<file path="src/rtl/btn_ctrl_pkg.sv">
// Shared types for the button event controller: debounce FSM states and
// event_type codes.
package btn_ctrl_pkg;

  typedef enum logic [1:0] {
    STABLE_LO = 2'd0,
    CHK_HI    = 2'd1,
    STABLE_HI = 2'd2,
    CHK_LO    = 2'd3
  } btn_state_e;

  localparam logic [1:0] EV_PRESS   = 2'b00;
  localparam logic [1:0] EV_RELEASE = 2'b01;
  localparam logic [1:0] EV_LONG    = 2'b10;
  localparam logic [1:0] EV_RSVD    = 2'b11;

endpackage

</file>
<file path="src/rtl/btn_channel.sv">
// One button channel: 2-flop synchronizer, debounce FSM and counter.
// Optional LONG_PRESS_EN adds a saturating hold counter in STABLE_HI.
module btn_channel
  import btn_ctrl_pkg::*;
#(
  parameter int N_MAX = 50
`ifdef LONG_PRESS_EN
  , parameter int LONG_MAX = 50000
`endif
) (
  input  logic i_clk,
  input  logic i_rst_a_n,
  input  logic i_btn,
  output logic o_level,
  output logic o_press_set,
  output logic o_rel_set
`ifdef LONG_PRESS_EN
  , output logic o_long_set
`endif
);

  // N_MAX >= 2: the entry sample is the first of the N_MAX matching samples,
  // so acceptance happens while the counter holds N_MAX-2.
  localparam int CNT_W = (N_MAX > 1) ? $clog2(N_MAX) : 1;
  localparam logic [CNT_W-1:0] CNT_LAST = CNT_W'(N_MAX - 2);

  logic             r_sync1;
  logic             r_sync2;
  btn_state_e       r_state;
  logic [CNT_W-1:0] r_cnt;
  logic             r_level;

  assign o_level     = r_level;
  assign o_press_set = (r_state == CHK_HI) && r_sync2 && (r_cnt == CNT_LAST);
  assign o_rel_set   = (r_state == CHK_LO) && !r_sync2 && (r_cnt == CNT_LAST);

  // Two-flop synchronizer for the raw button level
  always_ff @(posedge i_clk or negedge i_rst_a_n) begin
    if (!i_rst_a_n) begin
      r_sync1 <= 1'b0;
      r_sync2 <= 1'b0;
    end else begin
      r_sync1 <= i_btn;
      r_sync2 <= r_sync1;
    end
  end

  // Debounce FSM with qualification counter and registered level
  always_ff @(posedge i_clk or negedge i_rst_a_n) begin
    if (!i_rst_a_n) begin
      r_state <= STABLE_LO;
      r_cnt   <= '0;
      r_level <= 1'b0;
    end else begin
      case (r_state)
        STABLE_LO: begin
          if (r_sync2) begin
            r_state <= CHK_HI;
            r_cnt   <= '0;
          end else begin
            r_state <= STABLE_LO;
          end
        end
        CHK_HI: begin
          if (!r_sync2) begin
            r_state <= STABLE_LO;
          end else if (r_cnt == CNT_LAST) begin
            r_state <= STABLE_HI;
            r_level <= 1'b1;
          end else begin
            r_cnt <= r_cnt + CNT_W'(1);
          end
        end
        STABLE_HI: begin
          if (!r_sync2) begin
            r_state <= CHK_LO;
            r_cnt   <= '0;
          end else begin
            r_state <= STABLE_HI;
          end
        end
        CHK_LO: begin
          if (r_sync2) begin
            r_state <= STABLE_HI;
          end else if (r_cnt == CNT_LAST) begin
            r_state <= STABLE_LO;
            r_level <= 1'b0;
          end else begin
            r_cnt <= r_cnt + CNT_W'(1);
          end
        end
        default: begin
          r_state <= STABLE_LO;
          r_cnt   <= '0;
          r_level <= 1'b0;
        end
      endcase
    end
  end

`ifdef LONG_PRESS_EN
  // LONG_MAX >= 2; the long strobe fires as the counter reaches LONG_MAX-1.
  localparam int HOLD_W = (LONG_MAX > 1) ? $clog2(LONG_MAX) : 1;
  localparam logic [HOLD_W-1:0] HOLD_LAST = HOLD_W'(LONG_MAX - 1);

  logic [HOLD_W-1:0] r_hold;
  logic              w_holding;

  assign w_holding  = (r_state == STABLE_HI) && r_sync2;
  assign o_long_set = w_holding && (r_hold == HOLD_LAST - HOLD_W'(1));

  // Hold counter: runs while stably pressed, saturates, clears on leaving
  always_ff @(posedge i_clk or negedge i_rst_a_n) begin
    if (!i_rst_a_n) begin
      r_hold <= '0;
    end else if (!w_holding) begin
      r_hold <= '0;
    end else if (r_hold != HOLD_LAST) begin
      r_hold <= r_hold + HOLD_W'(1);
    end else begin
      r_hold <= r_hold;
    end
  end
`endif

endmodule

</file>
<file path="src/rtl/btn_event_ctrl.sv">
// Debounced multi-button event controller: per-channel pending bits and a
// round-robin event presenter. Optional macro: LONG_PRESS_EN (long-press events).
module btn_event_ctrl
  import btn_ctrl_pkg::*;
#(
  parameter int N_BTN    = 4,
  parameter int N_MAX    = 50,
  parameter int LONG_MAX = 50000
) (
  input  logic                                     clk,
  input  logic                                     rst_a_n,
  input  logic [N_BTN-1:0]                         btn_in,
  output logic [N_BTN-1:0]                         btn_level,
  output logic                                     event_valid,
  input  logic                                     event_ready,
  output logic [((N_BTN > 1) ? $clog2(N_BTN) : 1)-1:0] event_id,
  output logic [1:0]                               event_type,
  output logic                                     overflow
);

  localparam int ID_W = (N_BTN > 1) ? $clog2(N_BTN) : 1;

  logic [N_BTN-1:0] w_level;
  logic [N_BTN-1:0] w_press_set;
  logic [N_BTN-1:0] w_rel_set;
  logic [N_BTN-1:0] w_long_pend;
  logic [N_BTN-1:0] w_press_clr;
  logic [N_BTN-1:0] w_rel_clr;
  logic [N_BTN-1:0] w_served_oh;
  logic             w_hs;
  logic             w_ovf;
  logic             w_long_ovf;

  logic [N_BTN-1:0] r_press_pend;
  logic [N_BTN-1:0] r_rel_pend;
  logic             r_event_valid;
  logic [ID_W-1:0]  r_event_id;
  logic [1:0]       r_event_type;
  logic             r_overflow;
  logic [ID_W-1:0]  r_rr_ptr;

  logic             w_sel_found;
  logic [ID_W-1:0]  w_sel_id;
  logic [1:0]       w_sel_type;
  logic [ID_W-1:0]  w_cand;

`ifdef LONG_PRESS_EN
  logic [N_BTN-1:0] w_long_set;
  logic [N_BTN-1:0] w_long_clr;
  logic [N_BTN-1:0] r_long_pend;
`endif

  for (genvar g = 0; g < N_BTN; g++) begin : g_ch
    btn_channel #(
      .N_MAX(N_MAX)
`ifdef LONG_PRESS_EN
      , .LONG_MAX(LONG_MAX)
`endif
    ) u_ch (
      .i_clk      (clk),
      .i_rst_a_n  (rst_a_n),
      .i_btn      (btn_in[g]),
      .o_level    (w_level[g]),
      .o_press_set(w_press_set[g]),
      .o_rel_set  (w_rel_set[g])
`ifdef LONG_PRESS_EN
      , .o_long_set(w_long_set[g])
`endif
    );
  end

  assign btn_level   = w_level;
  assign event_valid = r_event_valid;
  assign event_id    = r_event_id;
  assign event_type  = r_event_type;
  assign overflow    = r_overflow;

  assign w_hs        = r_event_valid && event_ready;
  assign w_served_oh = N_BTN'(1) << r_event_id;
  assign w_press_clr = (w_hs && (r_event_type == EV_PRESS))   ? w_served_oh : '0;
  assign w_rel_clr   = (w_hs && (r_event_type == EV_RELEASE)) ? w_served_oh : '0;

  // A set that lands on an already-pending bit not served this cycle is lost
  assign w_ovf = (|(w_press_set & r_press_pend & ~w_press_clr)) ||
                 (|(w_rel_set & r_rel_pend & ~w_rel_clr)) || w_long_ovf;

`ifdef LONG_PRESS_EN
  assign w_long_clr  = (w_hs && (r_event_type == EV_LONG)) ? w_served_oh : '0;
  assign w_long_pend = r_long_pend;
  assign w_long_ovf  = |(w_long_set & r_long_pend & ~w_long_clr);

  // Long-press pending bits, set wins over a same-cycle clear
  always_ff @(posedge clk or negedge rst_a_n) begin
    if (!rst_a_n) begin
      r_long_pend <= '0;
    end else begin
      r_long_pend <= (r_long_pend & ~w_long_clr) | w_long_set;
    end
  end
`else
  logic w_unused_long;
  assign w_unused_long = (LONG_MAX > 0);
  assign w_long_pend   = '0;
  assign w_long_ovf    = 1'b0;
`endif

  // Press/release pending bits and sticky overflow
  always_ff @(posedge clk or negedge rst_a_n) begin
    if (!rst_a_n) begin
      r_press_pend <= '0;
      r_rel_pend   <= '0;
      r_overflow   <= 1'b0;
    end else begin
      r_press_pend <= (r_press_pend & ~w_press_clr) | w_press_set;
      r_rel_pend   <= (r_rel_pend & ~w_rel_clr) | w_rel_set;
      r_overflow   <= r_overflow | w_ovf;
    end
  end

  // Round-robin pick starting at r_rr_ptr; press > release > long per channel
  always_comb begin
    w_sel_found = 1'b0;
    w_sel_id    = '0;
    w_sel_type  = EV_PRESS;
    w_cand      = '0;
    for (int k = 0; k < N_BTN; k++) begin
      w_cand = ((int'(r_rr_ptr) + k) >= N_BTN) ? ID_W'(int'(r_rr_ptr) + k - N_BTN)
                                                : ID_W'(int'(r_rr_ptr) + k);
      if (!w_sel_found && (r_press_pend[w_cand] || r_rel_pend[w_cand] || w_long_pend[w_cand])) begin
        w_sel_found = 1'b1;
        w_sel_id    = w_cand;
        if (r_press_pend[w_cand]) begin
          w_sel_type = EV_PRESS;
        end else if (r_rel_pend[w_cand]) begin
          w_sel_type = EV_RELEASE;
        end else begin
          w_sel_type = EV_LONG;
        end
      end else begin
        w_sel_found = w_sel_found;
      end
    end
  end

  // Event presenter: holds the event until handshake, idles one cycle after
  always_ff @(posedge clk or negedge rst_a_n) begin
    if (!rst_a_n) begin
      r_event_valid <= 1'b0;
      r_event_id    <= '0;
      r_event_type  <= EV_PRESS;
      r_rr_ptr      <= '0;
    end else if (r_event_valid) begin
      r_event_valid <= !event_ready;
    end else if (w_sel_found) begin
      r_event_valid <= 1'b1;
      r_event_id    <= w_sel_id;
      r_event_type  <= w_sel_type;
      r_rr_ptr      <= (w_sel_id == ID_W'(N_BTN - 1)) ? '0 : (w_sel_id + ID_W'(1));
    end else begin
      r_event_valid <= 1'b0;
    end
  end

endmodule

</file>
<file path="config.mk">
export PLATFORM = ihp-sg13g2
export DESIGN_NAME = btn_event_ctrl
export DESIGN_NICKNAME = d
export VERILOG_FILES = /design/src/rtl/btn_ctrl_pkg.sv /design/src/rtl/btn_channel.sv /design/src/rtl/btn_event_ctrl.sv
export SDC_FILE = /design/constraint.sdc
export NUM_CORES = 1
export LEC_CHECK = 0
export BUFFER_PORTS_ARGS = -buffer_cell sg13g2_buf_2
export CAP_MARGIN = 20
export CORE_MARGIN = 22
export CORE_UTILIZATION = 56
export DETAILED_ROUTE_END_ITERATION = 16
export PLACE_DENSITY = 0.82
export RECOVER_POWER = 50
export SLEW_MARGIN = 20
export SYNTH_ARGS = -nofsm -noshare
export SYNTH_HDL_FRONTEND = slang
export SYNTH_HIERARCHICAL = 1
export SYNTH_SLANG_ARGS = --single-unit
export TNS_END_PERCENT = 20
</file>
<file path="constraint.sdc">
create_clock -name clk -period 1.6 [get_ports clk]
set_input_delay 0.32 -clock clk [delete_from_list [all_inputs] [get_ports clk]]
set_output_delay 0.32 -clock clk [all_outputs]
set_load 0.01 [all_outputs]
</file>
==> run metrics, run 1 <==
status complete, but fails checks; die height 145.8 um; HP Class primary input to flop; Switching Fraction 0.2204; Syn Area/Cell 16.93 um^2; synthesized cell area 0.005806 mm^2; CTS clk-pin slew, worst paths 0.03 ns; Worst-Skew Late Latency 0.33 ns; fraction of layout cells with a size suffix above 1 0.1103; setup TNS 0 ns; final hold vios 0; largest net degree at the start of global routing 17; Clock Tree Buf Depth 2; cells after synthesis 343; hold buffers post-CTS 0; Comb pwr share 0.190; clk sinks 59; Pins Over Slew Limit 0; top cells by count, synth 59 x dfrbpq_1, 42 x o21ai_1, 36 x inv_1, 33 x nand2_1, 25 x a21oi_1; hold_sp btn_in[0]; Layout fillers 482; CTS tree done; Tapcells 0; post-synthesis sequential area ratio 0.4978; DRC 0; IR drop worst, VDD 8448 uV; max frequency 674.8 MHz; #FFs+latches synth 59; drt initial violations 171; Ys Warns 7; hpwl dp 6426 um; cell taking the most area after synthesis dfrbpq_1; WL/cell 22.05 um; Crit. End Element flop; critical path fanouts, max 8; Synth cell types 31; Mapped Nets 350; row count 26; Placer Congestion 0.4789; CTS H-tree depth 4; DRT Pass-1 Iters 4; post-layout min period 1.482 ns; violations in the final reports max-fanout violations; count leader, synth dfrbpq_1; DIE AREA 0.02126 mm^2; Worst Skew 0.002829 ns; internal power 3.492 mW; PortBufs 15; net switching power 0.9871 mW; n_diodes 0; max-fanout violation count 1; drt total wl 8599 um; I/O pin count 17; max_cap viols 0; nets@finish 394; Power Density 709.5 mW/mm^2; CP Launch Point r_rr_ptr[1]$_DFFE_PN0P_; WP data required 1.80 ns; Yosys top cell area share 0.4978; CTS buffer count 17; top post-synthesis cells by area dfrbpq_1 50%, o21ai_1 6.6%, mux4_1 5.3%; Area growth syn-to-layout 8.750%; post-DR vias/cell 6.495; global-route wire length before repair 14280 um; Clock power frac 0.262; die width 145.8 um; Metal2 Wirelength 4972 um; post-route cell area 0.006314 mm^2; vias in the first global route 2421; DR WL Metal4 368 um; Total Routing Usage GR 0.05820; Metal3 routed WL 3253 um; via count of the routed design 2533; critical path class flop to flop; Post-DRT Antenna Nets 0; headroom to the max-slew limit 0.8704; Period Utilization, post-route 0.9263; Starting Density 0.5833; setup bufs post-CTS 0; Placeable Area 0.009954 mm^2; worst r2r src r_rr_ptr[1]$_DFFE_PN0P_; worst-margin pin slew 0.3251 ns; Sequential Power Share 0.549; GRT overflow 0; # setup viols final 0; antenna violations before repair 0; Worst EP arrival 1.68 ns; cts repair resizes 0; Lkg Pwr 268.7 nW; RSZ-0062 raised after global routing no; CP Launch Type flop; Max Used Layer Metal5; root buffer cell buf_4; Post-DP Area 0.005931 mm^2; ys flop type dfrbpq_1
==> logic make-up after synthesis <==
| kind of cell | synth area share |
|---|---|
| other cells | 0.001250 |
| simple gates | 0.2231 |
| mux | 0.06188 |
| xor+xnor | 0.01250 |
| flops | 0.4978 |
| buf+inv | 0.06688 |
| compound gates | 0.1365 |
==> metrics by stage <==
step	utilization	hold slack (ns)	total power, mW	instances	setup WS, ns
after floorplan	-	0.1836	3.249	343	0.4114
after global placement	0.5959	0.1838	3.280	368	0.2098
after detailed placement	0.5959	0.1842	3.328	368	0.1371
after CTS	0.6380	0.06442	4.509	390	0.1309
after global routing	0.6343	0.04432	4.673	390	0.02269
final	0.6343	0.07840	4.480	390	0.1180
==> routing by layer <==
metal | vias up | GRT usage
Metal3 | 82 | 0.08010
Metal5 | - | 0
Metal2 | 1112 | 0.1631
Metal4 | 2 | 0
Metal1 | 1337 | -
==> final timing paths <==
path                                                           to  slack, ns  depth (start not counted)
worst max-delay path                      r_rr_ptr[1]$_DFFE_PN0P_       0.12                          7
worst min-delay path               g_ch[0].u_ch/r_sync1$_DFF_PN0_       0.08                          1
worst max register to register            r_rr_ptr[1]$_DFFE_PN0P_       0.12                          7
worst min register to register     g_ch[0].u_ch/r_sync2$_DFF_PN0_       0.19                          0
max in group asynchronous        g_ch[3].u_ch/o_level$_DFFE_PN0P_       0.57                          4
min in group asynchronous       g_ch[1].u_ch/r_cnt[1]$_DFFE_PN0P_       0.31                          1
==> placed cells by master (no fill, tap or decap) <==
cell       n
a22oi_1    5
a221oi_1   2
a21o_1     8
nand2_1   33
or2_1      5
nor3_1    22
buf_2     15
dfrbpq_1  59
and4_2     2
nor2b_1    1
and2_1     7
buf_8     16
nor3_2     7
nand4_1    5
buf_4      1
nor2_1    17
o21ai_1   42
or4_1      4
nand3b_1   5
nor2b_2    2
a21oi_1   25
nand2b_1  18
buf_1     20
mux2_1     3
xnor2_1    5
tielo      1
mux4_1     8
nand3_1    9
nor4_1     2
inv_1     41
==> critical path: stages (launching register included) <==
cell and delay (ns):
dfrbpq_1 0.30, buf_1 0.22, mux4_1 0.18, or2_1 0.14, a21o_1 0.12, a22oi_1 0.18, xnor2_1 0.14, a21oi_1 0.08
==> power groups by stage <==
stage / registers [mW] / logic, mW / clock network [mW]
2_1_floorplan: 2.42 / 0.827 / 0
3_3_place_gp: 2.46 / 0.816 / 0
3_5_place_dp: 2.47 / 0.853 / 0
4_1_cts: 2.46 / 0.856 / 1.20
5_1_grt: 2.48 / 0.933 / 1.26
6_report: 2.46 / 0.849 / 1.17
==> cell type report <==
class	instances	area (um^2)	area share
clock buffer	17	391.9	0.06207
timing repair buffer	35	281.2	0.04454
tie	1	7.258	0.001149
inverter	36	196.0	0.03103
sequential	59	2890	0.4578
clock inverter	5	27.22	0.004310
multi-input combinational	237	2520	0.3991
==> state kept, by name (all words and copies together), names as in the netlist <==
| register | count |
|---|---|
| r_press_pend | 4 |
| g_ch.u_ch/r_cnt | 24 |
| g_ch.u_ch/o_level | 4 |
| r_rel_pend | 4 |
| event_id | 2 |
| overflow | 1 |
| g_ch.u_ch/r_sync1 | 4 |
| g_ch.u_ch/r_sync2 | 4 |
| g_ch.u_ch/r_state | 8 |
| event_valid | 1 |
| r_rr_ptr | 2 |
| event_type | 1 |
(Power assumes the default switching activity.)
==> run 2, diff against run 1 <==
--- a/config.mk
+++ b/config.mk
@@ -7,7 +7,7 @@
 export LEC_CHECK = 0
 export BUFFER_PORTS_ARGS = -buffer_cell sg13g2_buf_2
 export CAP_MARGIN = 20
-export CORE_MARGIN = 22
+export CORE_MARGIN = 20
 export CORE_UTILIZATION = 56
 export DETAILED_ROUTE_END_ITERATION = 16
 export PLACE_DENSITY = 0.82
==> run metrics, run 2 (same netlist as run 1, synthesis figures left out) <==
CTS clk-pin slew, worst paths 0.03 ns; CP delay by family, top buffers and inverters; setup bufs post-CTS 0; DR WL Metal4 267 um; worst-margin pin slew 0.3125 ns; CTS buffer count 17; n_diodes 0; Tapcells 0; WP data required 1.80 ns; CTS H-tree depth 4; global-route wire length before repair 14850 um; Placer Congestion 0.4734; critical path fanouts, max 8; Largest Register g_ch.u_ch/r_cnt; commonest non-fill, non-tap cell in the layout dfrbpq_1; hold_sp btn_in[0]; crit-path cells buf_1, mux4_1, or2_1, nor3_1, a21oi_1, buf_1, nor2_1, a21oi_1; final worst slack 0.1159 ns; HP Class primary input to flop; CP max-delay cell dfrbpq_1; max_cap viols 0; headroom to the max-slew limit 0.8754; status complete, but fails checks; Starting Density 0.5833; max reg flops 24; vias in the first global route 2488; row count 26; DRT Pass-1 Iters 4; Post-DRT Antenna Nets 0; Placeable Area 0.009954 mm^2; internal power 3.492 mW; pre-CTS setup slack 0.1372 ns; root buffer cell buf_4; via count of the routed design 2516; die width 141.8 um; violations in the final reports max-fanout violations; Area growth syn-to-layout 8.781%; most frequent cells in the layout 59 x dfrbpq_1, 42 x o21ai_1, 41 x inv_1; final hold vios 0; critical path class flop to flop; CTS tree done; net switching power 0.9968 mW; Metal2 Wirelength 5150 um; Clock power frac 0.263; PortBufs 15; antenna violations before repair 0; drt initial violations 161; post-DR vias/cell 6.451; hold buffers post-CTS 0; cts repair resizes 0; Worst Skew 0.009767 ns; # setup viols final 0; Lkg Pwr 263.3 nW; worst r2r src r_rr_ptr[0]$_DFFE_PN0P_; Crit. End Element flop; CP Launch Type flop; worst path bufs/invs 2; DIE AREA 0.02011 mm^2; clk sinks 59; fraction of layout cells with a size suffix above 1 0.1128; die height 141.8 um; max-fanout violation count 1; hold depth 1; worst r2r dst event_id[0]$_DFFE_PN0P_; Sequential Power Share 0.550; Total Routing Usage GR 0.06539; hpwl dp 6498 um; Period Utilization, post-route 0.9276; Metal3 routed WL 3362 um; Worst EP arrival 1.69 ns; Pins Over Slew Limit 0; RSZ-0062 raised after global routing no; Switching Fraction 0.2221; I/O pin count 17; IR drop worst, VDD 4809 uV; R2R cell count 8; largest net degree at the start of global routing 17; Clock Tree Buf Depth 2; WL/cell 22.51 um; reg2reg setup slack 0.12 ns; setup TNS 0 ns; Comb pwr share 0.187; WHS Endpoint g_ch[0].u_ch/r_sync1$_DFF_PN0_; drt total wl 8780 um; DRC 0; GRT overflow 0; max frequency 673.8 MHz; largest registers g_ch.u_ch/r_cnt x24, g_ch.u_ch/r_state x8; post-layout min period 1.484 ns; Max stage delay on crit path 0.30 ns; Power Density 710.8 mW/mm^2; Worst-Skew Late Latency 0.34 ns; nets@finish 394
[run 2: cell types whose count changed in the layout (fill, tap and decap cells not counted)]
cell and delta:
buf_1 -1, buf_2 +1
[run 2: power groups by stage]
stage | clock (mW) | combinational, mW | sequential (mW)
after global placement | 0 | 0.800 | 2.47
after global routing | 1.26 | 0.912 | 2.49
after floorplan | 0 | 0.827 | 2.42
after detailed placement | 0 | 0.839 | 2.49
final | 1.18 | 0.838 | 2.47
after CTS | 1.20 | 0.841 | 2.47
[run 2: per-layer routing]
layer | track usage | share of wire | vias up
Metal1 | - | - | 1339
Metal2 | 0.1821 | 0.59 | 1116
Metal3 | 0.09104 | 0.38 | 61
Metal4 | 0 | 0.030 | 0
Metal5 | 0 | 0 | -
[run 2: worst reg2reg max path, stage delays in order, from the launching register on]
cell and delay [ns]:
dfrbpq_1 0.30, buf_1 0.18, mux4_1 0.17, or2_1 0.14, nor3_1 0.11, a21oi_1 0.14
buf_1 0.16, nor2_1 0.09, a21oi_1 0.05
[run 2: worst max path at each step]
stage / startpoint / endpoint / depth (start not counted)
finish: r_rr_ptr[0]$_DFFE_PN0P_ / event_id[0]$_DFFE_PN0P_ / 8
global route: r_rr_ptr[0]$_DFFE_PN0P_ / r_rr_ptr[1]$_DFFE_PN0P_ / 7
CTS: r_rr_ptr[0]$_DFFE_PN0P_ / r_rr_ptr[1]$_DFFE_PN0P_ / 7
detailed placement: r_rr_ptr[0]$_DFFE_PN0P_ / r_rr_ptr[1]$_DFFE_PN0P_ / 7
global placement: r_rr_ptr[0]$_DFFE_PN0P_ / r_rr_ptr[1]$_DFFE_PN0P_ / 8
floorplan: r_rr_ptr[1]$_DFFE_PN0P_ / r_rr_ptr[1]$_DFFE_PN0P_ / 7
[run 2: final cells by class]
type	instances	area [um^2]
Timing Repair Buffer	35	283.0
Tie cell	1	7.258
Inverter	36	196.0
Clock inverter	5	27.22
Fill cell	502	3638
Sequential cell	59	2890
Multi-Input combinational cell	237	2520
Clock buffer	17	391.9
[run 2: metrics by stage]
step / hold WS, ns / std cells / util / total power [mW] / cell area, um^2
global route: 0.02889 / 390 / 0.6345 / 4.662 / 6316
CTS: 0.05760 / 390 / 0.6363 / 4.510 / 6334
global placement: 0.1858 / 368 / 0.5942 / 3.273 / 5915
detailed placement: 0.1842 / 368 / 0.5942 / 3.325 / 5915
finish: 0.06675 / 390 / 0.6345 / 4.489 / 6316
floorplan: 0.1836 / 343 / - / 3.249 / 5806
==> run 3, diff against run 2 <==
==> constraint.sdc (replaced) <==
create_clock -name clk -period 1.5 [get_ports clk]
set_input_delay 0.3 -clock clk [delete_from_list [all_inputs] [get_ports clk]]
set_output_delay 0.3 -clock clk [all_outputs]
set_load 0.01 [all_outputs]
==> run metrics, run 3 (same netlist as run 1, synthesis figures left out) <==
status complete, but fails checks; violations in the final reports max-fanout violations; critical path fanouts, max 8; DIE AREA 0.02011 mm^2; net switching power 1.063 mW; setup bufs post-CTS 0; reg2reg setup slack 0.07 ns; DR WL Metal4 328 um; Total Routing Usage GR 0.06050; max-fanout violation count 1; Worst Skew 0.007168 ns; Post-DRT Antenna Nets 0; DRT Pass-1 Iters 4; Switching Fraction 0.2218; internal power 3.730 mW; PortBufs 15; max reg flops 24; row count 26; Metal3 routed WL 3335 um; CTS buffer count 17; max frequency 697.7 MHz; final core occ 0.6356; Max Used Layer Metal4; Lkg Pwr 271.0 nW; Worst-Skew Late Latency 0.33 ns; WL/cell 21.96 um; Placer Congestion 0.4990; fraction of layout cells with a size suffix above 1 0.1176; Power Density 757.6 mW/mm^2; Comb pwr share 0.188; drt total wl 8587 um; drt initial violations 170; Clock power frac 0.261; max_cap viols 0; Metal2 Wirelength 4923 um; hold buffers post-CTS 0; WP data required 1.70 ns; Sequential Power Share 0.551; worst-margin pin slew 0.3387 ns; DRC 0; Period Utilization, post-route 0.9555; worst hold slack 0.05386 ns; largest net degree at the start of global routing 17; largest registers g_ch.u_ch/r_cnt x24, g_ch.u_ch/r_state x8; post-DR vias/cell 6.455; dpl cells 369; Crit. End Element flop; root buffer cell buf_4; IR drop worst, VDD 4857 uV; I/O pin count 17; Starting Density 0.5833; CTS H-tree depth 4; GRT overflow 0; hpwl dp 6281 um; Worst EP arrival 1.63 ns; # setup viols final 0; CTS tree done; critical path class flop to flop; global-route wire length before repair 13850 um; antenna violations before repair 0; die width 141.8 um; die height 141.8 um; clk sinks 59; n_diodes 0; post-layout min period 1.433 ns; nets@finish 395; Final Power 4.793 mW; vias in the first global route 2413; Finished Layout Cells 391; final hold vios 0; Area growth syn-to-layout 8.969%; commonest non-fill, non-tap cell in the layout dfrbpq_1; Pins Over Slew Limit 0; Tapcells 0; Placeable Area 0.009954 mm^2; HP Class primary input to flop; most frequent cells in the layout 57 x dfrbpq_1, 42 x o21ai_1, 41 x inv_1; Largest Register g_ch.u_ch/r_cnt; via count of the routed design 2524; CTS clk-pin slew, worst paths 0.03 ns; Clock Tree Buf Depth 2; headroom to the max-slew limit 0.8649; cts repair resizes 0; CP Launch Type flop
==> run 3: cell count changes in the layout (fill, tap and decap cells not counted), sizes merged <==
cell | previous run | this run
buf | 52 | 53
==> run 3: path summary, 6_finish.rpt <==
| check | from | cells after the start | end |
|---|---|---|---|
| setup / recovery | r_rr_ptr[0]$_DFFE_PN0P_ | 8 | event_id[1]$_DFFE_PN0P_ |
| hold reg to reg | g_ch[1].u_ch/r_sync1$_DFF_PN0_ | 0 | g_ch[1].u_ch/r_sync2$_DFF_PN0_ |
| max in group asynchronous | rst_a_n | 3 | r_rr_ptr[1]$_DFFE_PN0P_ |
| min in group asynchronous | rst_a_n | 2 | g_ch[0].u_ch/r_cnt[0]$_DFFE_PN0P_ |
| setup reg to reg | r_rr_ptr[0]$_DFFE_PN0P_ | 8 | event_id[1]$_DFFE_PN0P_ |
| hold / removal | btn_in[0] | 1 | g_ch[0].u_ch/r_sync1$_DFF_PN0_ |
==> run 3: area by class of cell <==
| type | count | area, um^2 |
|---|---|---|
| Clock buffer | 17 | 391.9 |
| Clock inverter | 5 | 27.22 |
| Fill cell | 459 | 3627 |
| Inverter | 36 | 196.0 |
| Multi-Input combinational cell | 237 | 2520 |
| Sequential cell | 59 | 2894 |
| Tie cell | 1 | 7.258 |
| Timing Repair Buffer | 36 | 290.3 |
==> run 3: layer usage <==
layer / vias to the layer above / track usage
Metal1: 1334 / -
Metal5: - / 0
Metal4: 0 / 0.0004713
Metal2: 1129 / 0.1633
Metal3: 61 / 0.08784
==> run 3: power by group through the flow <==
| stage | sequential (mW) | clock [mW] | combinational (mW) |
|---|---|---|---|
| 4_1_cts | 2.63 | 1.27 | 0.891 |
| 3_5_place_dp | 2.65 | 0 | 0.885 |
| 3_3_place_gp | 2.64 | 0 | 0.857 |
| 6_report | 2.64 | 1.25 | 0.899 |
| 5_1_grt | 2.66 | 1.33 | 0.984 |
| 2_1_floorplan | 2.58 | 0 | 0.882 |
==> run 3: stage by stage <==
stage	instance area [um^2]	setup WS [ns]	setup TNS, ns
6_report	6327	0.06677	0
3_5_place_dp	5904	0.04957	0
5_1_grt	6327	-0.006456	-0.006456
4_1_cts	6323	0.02758	0
3_3_place_gp	5904	0.1170	0
2_1_floorplan	5806	0.3114	0
==> run 3: worst max-delay path: stages (launching register included) <==
cell	delay, ns
dfrbpq_2	0.25
buf_1	0.18
mux4_1	0.18
or2_1	0.14
nor3_1	0.11
a21oi_1	0.15
buf_1	0.17
nor2_1	0.08
a21oi_1	0.05
